===== src/rtl/and_gate.sv =====
// Branch-decision gate: PCSrc = membranch & zero, plus a debug statistics side-block.
// Latency: PCSrc is zero-cycle combinational; statistics outputs lag inputs by one clk edge.
// Backpressure: none; stats counters saturate at all-ones and never stall or wrap.
module and_gate #(
    parameter int CNT_WIDTH = 16
) (
    input  logic                 clk,
    input  logic                 rst,
    input  logic                 membranch,
    input  logic                 zero,
    input  logic                 clr_stats,
    output logic                 PCSrc,
    output logic                 pcsrc_q,
    output logic [CNT_WIDTH-1:0] branch_cnt,
    output logic [CNT_WIDTH-1:0] taken_cnt,
    output logic                 taken_seen
);

    // The branch decision itself: a plain AND, kept free of clk/rst so it
    // stays valid (and X-propagates per normal AND rules) even when those
    // are undriven.
    logic w_pcsrc;
    assign w_pcsrc = membranch & zero;
    assign PCSrc   = w_pcsrc;

    logic                 r_pcsrc_q;
    logic [CNT_WIDTH-1:0] r_branch_cnt;
    logic [CNT_WIDTH-1:0] r_taken_cnt;
    logic                 r_taken_seen;

    // Saturation detect: a counter at all-ones must hold rather than wrap.
    logic w_branch_full;
    logic w_taken_full;
    assign w_branch_full = &r_branch_cnt;
    assign w_taken_full  = &r_taken_cnt;

    // Next-value selection for the counters; clear beats increment.
    logic [CNT_WIDTH-1:0] w_branch_nxt;
    logic [CNT_WIDTH-1:0] w_taken_nxt;
    logic                 w_seen_nxt;

    // Compute next statistics state; defaults hold current values.
    always_comb begin
        w_branch_nxt = r_branch_cnt;
        w_taken_nxt  = r_taken_cnt;
        w_seen_nxt   = r_taken_seen;
        if (clr_stats) begin
            w_branch_nxt = '0;
            w_taken_nxt  = '0;
            w_seen_nxt   = 1'b0;
        end else begin
            if (membranch && !w_branch_full) begin
                w_branch_nxt = r_branch_cnt + 1'b1;
            end
            if (w_pcsrc && !w_taken_full) begin
                w_taken_nxt = r_taken_cnt + 1'b1;
            end
            if (w_pcsrc) begin
                w_seen_nxt = 1'b1;
            end
        end
    end

    // Statistics registers; async reset clears everything, pcsrc_q loads even on clear.
    always_ff @(posedge clk or posedge rst) begin
        if (rst) begin
            r_pcsrc_q    <= 1'b0;
            r_branch_cnt <= '0;
            r_taken_cnt  <= '0;
            r_taken_seen <= 1'b0;
        end else begin
            r_pcsrc_q    <= w_pcsrc;
            r_branch_cnt <= w_branch_nxt;
            r_taken_cnt  <= w_taken_nxt;
            r_taken_seen <= w_seen_nxt;
        end
    end

    assign pcsrc_q    = r_pcsrc_q;
    assign branch_cnt = r_branch_cnt;
    assign taken_cnt  = r_taken_cnt;
    assign taken_seen = r_taken_seen;

endmodule


===== config.mk =====
export PLATFORM = ihp-sg13g2
export DESIGN_NAME = and_gate
export DESIGN_NICKNAME = d
export VERILOG_FILES = /design/src/rtl/and_gate.sv
export SDC_FILE = /design/constraint.sdc
export NUM_CORES = 1
export LEC_CHECK = 0
export CORE_ASPECT_RATIO = 1.4
export CORE_UTILIZATION = 40
export DETAILED_ROUTE_END_ITERATION = 6
export DONT_BUFFER_PORTS = 1
export GPL_ROUTABILITY_DRIVEN = 0
export GPL_TIMING_DRIVEN = 0
export HOLD_SLACK_MARGIN = 0.05
export PLACE_DENSITY_LB_ADDON = 0.12
export SYNTH_ARGS = -nofsm -noshare
export SYNTH_HDL_FRONTEND = slang
export SYNTH_SLANG_ARGS = --single-unit

===== constraint.sdc =====
create_clock -name clk -period 1.9 [get_ports clk]
set_clock_uncertainty 0.15 [all_clocks]
set_input_delay 0.095 -clock clk [delete_from_list [all_inputs] [get_ports clk]]
set_output_delay 0.095 -clock clk [all_outputs]
set_load 0.05 [all_outputs]

---- Word-level counts from Yosys, hierarchy flattened ----
Cells that the tools add are included.
word-level totals
  bits in registers ....................... 34
  output and inout bits ................... 35
  word-level logic and storage cells ...... 22
  input bits .............................. 5
cells by class
  bitwise operators ....................... 1
  add/sub/neg operators ................... 2
  multiplexer cells ....................... 6
  reductions and logical operators ........ 9
operators by type and width
  cell                   number
  $mux 16                4
  $add 16x1->16 const B  2
  $reduce_and 16->1      2
  $reduce_bool 2->1      3
  $logic_and 1x1->1      2
  $logic_not 1->1        2
  $mux 1                 2
  $and 1x1->1            1

---- Depth between registers and ports, before layout ----
Gate-level depths: netlist of run 1.
  depth in word-level cells ............... 5
  gate-level depth with buffers ........... 5

---- Worst setup path after synthesis of run 1 ----
OpenSTA, ideal clock, no wires.
  path type ............................... register -> register
  start ................................... register r_branch_cnt[3] (netlist: branch_cnt[3])
  end ..................................... register r_branch_cnt[13] (netlist: branch_cnt[13])
  arrival ................................. 1.117 ns
  stages on the path, launching flop included .. 5
  path slack .............................. 0.511 ns
  path buffers ............................ 0
  setup time .............................. 0.122 ns
  cell sequence ........................... dfrbpq_1 > and4_1 > and4_1 > and3_1 > mux2_1
between the ends
  word-level cells in the longest chain between the ends .. 4
RTL lines
  element                                                                RTL line  text
  start: declaration                                                     27        logic [CNT_WIDTH-1:0] r_branch_cnt;
  start signal: assignment                                               73        r_branch_cnt <= w_branch_nxt;
  parallel branches: the longest is 4 deep, another holds $add 16x1->16  n/a
Parallel ways; which one is timed is not known. The select of a mux whose other input is x is not followed.
A chain may end at the register's enable or synchronous reset.

---- Worst setup path after layout of run 1 ----
  start ................................... register r_branch_cnt[1] (netlist: branch_cnt[1])
  end ..................................... register r_branch_cnt[9] (netlist: branch_cnt[9])
Same word-level chain as after synthesis.

==> results.py, run 1 <==
metrics = {
    "placed_design": {
        "hpwlAfterDp_mm": 5.41,
        "dp_cells": 211,
        "port_buffers": 0,
    },
    "cts": {
        "postCtsSetupRepairBufs": 0,
        "cts_tree": "done",
        "cts_sinks": 34,
        "cts-htree-levels": 3,
        "clk_pin_slew_worst_paths_ns": 0.04,
        "cts_root_buf": "buf_4",
        "worstSkewPairLatency_ns": 0.23,
        "numCtsBuffers": 9,
        "cts_buffer_depth": 2,
    },
    "die": {
        "tap_cells": 0,
        "num_rows": 27,
        "die_w_um": 111,
        "initial_utilization": 0.423,
        "die_area_um2": 15800,
        "core_area_um2": 7740,
        "dieHeight_um": 142,
        "pin_count": 40,
    },
    "layout": {
        "drive_above_1_share": 0.0609,
        "area_growth_pct": 9.93,
        "n_fill_cell": 478,
        "final_cells": 230,
        "nets": 231,
        "diodes": 0,
    },
    "route": {
        "dr_total_vias": 1601,
        "routed_wl_mm": 7.22,
        "route.detailed.drc": 0,
        "viasPerCell": 6.96,
        "drtPass1Iterations": 4,
        "ant_nets": 0,
        "avgRoutedWirePerCell_um": 31.4,
        "drtIter0Drc": 110,
    },
    "sta": {
        "fin_crit_sh": 0.919,
        "drv_fanout": 0,
        "worst_pin_slew_ns": 0.400,
        "post-route-min-period_ns": 1.75,
        "tns_ns": 0,
        "hold_violations": 0,
        "relSlewSlack": 0.840,
        "rsz0062_at_grt": "false",
        "fmaxAchievable_mhz": 573,
        "drv_slew": 0,
        "setup_viol_count_final": 0,
    },
    "synthesis": {
        "ys_ff_latch": 34,
        "yosysUniqueCellTypes": 25,
        "synth_area_leaders": "dfrbpq_1 (51%), a21oi_1 (5.8%), nand4_1 (4.7%)",
        "synth_area_um2": 3270,
        "synth_common_cells": "dfrbpq_1 (34), a21oi_1 (21), nand3_1 (15), nor2_1 (15), nor3_1 (15)",
        "yosysTopAreaCell": "dfrbpq_1",
        "avgSynthCellArea_um2": 16.4,
        "syn_nets": 204,
        "yosys_warnings": 1,
        "ys.flop_type": "dfrbpq_1",
        "synth_most_common_cell": "dfrbpq_1",
        "ys_seq_area_frac": 0.509,
        "synthCells": 199,
        "netlist.area_leader.share": 0.509,
    },
    "power": {
        "power.leakage_nw": 268,
        "power_density_nw_per_um2": 392,
        "ir_drop_mv": 2.21,
    },
    "grt": {
        "grt_overflow_total": 0,
        "grt_pass1_vias": 1561,
        "grt_max_degree": 10,
        "grt_first_pass_wirelength_mm": 11.6,
        "antenna_found_initial": 0,
        "grt_use_total": 0.0693,
    },
    "critical_path": {
        "endpoint": "branch_cnt[9]",
        "r2r-end": "branch_cnt[9]",
        "rrSetupSlack_ns": 0.15,
        "required_ns": 1.85,
        "worstPathMaxFanout": 8,
        "worst-setup-path-type": "reg2reg",
        "r2r_cells": 6,
        "crit_path_end_kind": "register",
        "arrival_ns": 1.70,
        "critPathLaunch": "branch_cnt[1]",
        "reg2reg_from": "branch_cnt[1]",
        "start_kind": "register",
    },
    "job": {
        "maxCapViolCount": 0,
    },
    "status": {
        "status": "completed",
    },
    "hold_path": {
        "hp-class": "in2reg",
    },
}
## cell families (layout without fill, tap and decap cells)
logic type             Yosys count  count (layout)  synth area share
DFF                             34              34             0.509
and+or+nand+nor                111             111             0.331
buffers and inverters           18              49            0.0394
muxes                            7               7            0.0388
AOI/OAI and AO/OA               29              29            0.0821
## area by class of cell
class,count,area [um^2],area share
multi-input combinational,147,1480,0.413
buffer,7,68.9,0.0192
clock inverter,6,32.7,0.00908
inverter,11,59.9,0.0166
sequential,34,1670,0.464
timing repair buffer,16,152,0.0424
clock buffer,9,131,0.0363
## critical path, cell delays in order, from the launching register on
cell and delay, ns:
dfrbpq_1 0.37, and4_1 0.26, buf_8 0.09, buf_1 0.16
nand2_1 0.23, nor3_1 0.17, mux2_1 0.20
## layout by cell type, fill, tap and decap left out
master	netlist	layout
nand2_1	11	11
nand3b_1	1	1
dlygate4sd3_1	0	4
nor3_2	0	1
nor4_1	3	3
a21oi_1	21	21
buf_1	5	17
or2_1	3	3
nor3_1	15	14
buf_8	1	1
buf_2	1	1
nand3_1	15	15
or3_1	2	2
nor2_1	15	15
or4_1	3	3
nor4_2	1	1
nor2b_1	14	14
a221oi_1	1	1
inv_1	11	17
and3_1	2	2
dfrbpq_2	0	1
and4_1	8	8
buf_4	0	9
nand4_1	14	14
o21ai_1	7	7
dfrbpq_1	34	33
nand2b_1	1	1
mux2_1	7	7
and2_1	3	3
## where the power goes
group / switching, W / internal, W
sequential: 0.0000237 / 0.000976
clock: 0.000181 / 0.000183
combinational: 0.0000324 / 0.0000136
## flip-flops by register name (all words and copies together) (netlist names)
| register | cells |
|---|---|
| taken_seen | 1 |
| pcsrc_q | 1 |
| branch_cnt | 16 |
| taken_cnt | 16 |
## layer usage
layer / track usage / wire, um / vias to the layer above / part of all wire
Metal1: - / - / 812 / -
Metal2: 0.190 / 3970 / 748 / 0.55
Metal3: 0.0971 / 2970 / 39 / 0.41
Metal4: 0.00215 / 249 / 2 / 0.034
Metal5: 0 / 24 / - / 0.0033
## stage by stage
step           hold WS, ns  utilization  setup slack, ns  cell area (um^2)  power (W)
2_1_floorplan       0.0772            -            0.511              3270    0.00103
3_3_place_gp        0.0882        0.423            0.266              3270    0.00104
3_5_place_dp        0.0946        0.434            0.159              3360    0.00105
4_1_cts             0.0954        0.463            0.132              3590    0.00142
5_1_grt              0.112        0.465           0.0115              3600    0.00146
6_report             0.105        0.465            0.154              3600    0.00141
## how the worst min path moves through the flow
stage	from	end	slack [ns]	cells past startpoint
after floorplan	membranch	branch_cnt[0]	0.08	2
after global placement	membranch	branch_cnt[1]	0.09	2
after detailed placement	membranch	branch_cnt[1]	0.09	2
after CTS	membranch	branch_cnt[11]	0.1	5
after global routing	membranch	branch_cnt[11]	0.11	5
final	membranch	branch_cnt[11]	0.10	5
## repair_timing
item | 4_1_cts | 5_1_grt
hold buffers | 4 | 0
gates resized for setup | 0 | 2
endpoints found under the setup margin | 0 | 2
hold endpoints to repair | 18 | 0
Power figures use the tool's default switching activity.
==> run 2, diff against run 1 <==
- CELL_PAD_IN_SITES_DETAIL_PLACEMENT: default -> 0
- CELL_PAD_IN_SITES_GLOBAL_PLACEMENT: default -> 2
==> run 2 against run 1 <==
Core utilization shrank 0.21 points. Sequential power about the same. Non-clock buffer count fell by 1. Highest routed layer is now Metal4. Die area did not move. Total power is 0.62% lower.
==> results.py, run 2 (synthesis gave the netlist of run 1 again) <==
metrics = {
    "status": {
        "status": "completed",
    },
    "layout": {
        "drive_above_1_share": 0.0611,
        "fin_area_um2": 3580,
        "post-route-util": 0.462,
        "layout_common_cells": "dfrbpq_1 (33), a21oi_1 (21), inv_1 (17), buf_1 (17)",
        "diodes": 0,
        "area_growth_pct": 9.43,
        "nets": 230,
        "layout_commonest_cell": "dfrbpq_1",
    },
    "critical_path": {
        "crit_path_end_kind": "register",
        "arrival_ns": 1.67,
        "worst-setup-path-type": "reg2reg",
        "worstPathMaxFanout": 8,
        "crit_path_top_delay_cell": "dfrbpq_1",
        "path_cells": "and4_1 > buf_8 > buf_1 > nand2_1 > nor3_1 > mux2_1",
        "start_kind": "register",
        "max_stage_delay_ns": 0.38,
        "required_ns": 1.86,
    },
    "sta": {
        "setup_viol_count_final": 0,
        "hold_violations": 0,
        "fin_crit_sh": 0.898,
        "tns_ns": 0,
        "fmaxAchievable_mhz": 586,
        "rsz0062_at_grt": "false",
        "post-route-min-period_ns": 1.71,
        "fin_ws_ns": 0.195,
        "drv_fanout": 0,
        "worst_pin_slew_ns": 0.399,
        "drv_slew": 0,
        "relSlewSlack": 0.841,
    },
    "die": {
        "core_area_um2": 7740,
        "die_area_um2": 15800,
        "num_rows": 27,
        "pin_count": 40,
        "tap_cells": 0,
        "dieHeight_um": 142,
        "die_w_um": 111,
        "initial_utilization": 0.423,
    },
    "grt": {
        "grt_max_degree": 10,
        "grt_first_pass_wirelength_mm": 11.2,
        "grt_overflow_total": 0,
        "antenna_found_initial": 0,
        "grt_pass1_vias": 1545,
        "grt_use_total": 0.0674,
    },
    "route": {
        "drtPass1Iterations": 4,
        "avgRoutedWirePerCell_um": 31.2,
        "route.detailed.drc": 0,
        "drtIter0Drc": 117,
        "routed_wl_mm": 7.13,
        "ant_nets": 0,
        "viasPerCell": 6.87,
        "dr_total_vias": 1573,
    },
    "cts": {
        "cts_tree": "done",
        "numCtsBuffers": 9,
        "cts_root_buf": "buf_4",
        "cts_sinks": 34,
        "worstSkewPairLatency_ns": 0.23,
        "cts_buffer_depth": 2,
        "clk_pin_slew_worst_paths_ns": 0.04,
        "cts-htree-levels": 3,
    },
    "placed_design": {
        "port_buffers": 0,
        "placedInstanceArea_um2": 3360,
        "hpwlAfterDp_mm": 5.37,
        "place_ws_ns": 0.180,
    },
    "power": {
        "ir_drop_mv": 2.34,
        "power.leakage_nw": 273,
        "power_density_nw_per_um2": 391,
    },
    "hold_path": {
        "hp-class": "in2reg",
    },
    "job": {
        "maxCapViolCount": 0,
    },
}
-- run 2: worst max-delay path, delay by kind of cell, from the launching register on --
| kind | cells | cell delay, ns |
|---|---|---|
| multiplexers | 1 | 0.19 |
| AND/OR/NAND/NOR | 3 | 0.62 |
| buffers and inverters | 2 | 0.26 |
| flip-flops | 1 | 0.38 |
-- run 2: final cells by class --
type | instances | area, um^2
inverters | 11 | 59.9
fillers | 471 | 4160
flip-flops and latches | 34 | 1670
clock inverters | 6 | 32.7
plain buffers | 7 | 68.9
repair buffers | 15 | 136
clock buffers | 9 | 131
multi-input cells | 147 | 1480
-- run 2: timing repair --
action / 4_1_cts / 5_1_grt
setup buffers: 0 / 0
gates resized for setup: 0 / 2
hold buffers: 3 / 0
endpoints found under the hold margin: 12 / 0
setup endpoints to repair: 0 / 1
-- run 2: layer usage --
layer   track usage  part of all wire  wire, um
Metal3       0.0872              0.40      2870
Metal4            0             0.014        97
Metal2        0.197              0.58      4160
Metal5            0                 0         0
-- run 2: worst paths after layout --
| check | from | slack [ns] | to | cells past startpoint |
|---|---|---|---|---|
| hold / removal | membranch | 0.06 | branch_cnt[4] | 4 |
| setup reg to reg | branch_cnt[0] | 0.19 | branch_cnt[9] | 6 |
| hold reg to reg | taken_seen | 0.29 | taken_seen | 2 |
| min in group asynchronous | rst | 0.07 | taken_cnt[9] | 2 |
| setup / recovery | branch_cnt[0] | 0.19 | branch_cnt[9] | 6 |
| max in group asynchronous | rst | 1.22 | taken_cnt[10] | 3 |
-- run 2: stage by stage --
step	total power [W]	hold slack, ns	cells
6_report	0.00140	0.0608	229
5_1_grt	0.00145	0.0672	229
4_1_cts	0.00141	0.0578	229
3_5_place_dp	0.00105	0.0936	211
3_3_place_gp	0.00104	0.0904	199
2_1_floorplan	0.00103	0.0772	199
-- run 2: power breakdown --
group	total [W]	switching (W)	internal, W
clock network	0.000357	0.000174	0.000183
registers	0.00100	0.0000235	0.000976
logic	0.0000442	0.0000316	0.0000125
total	0.00140	0.000229	0.00117
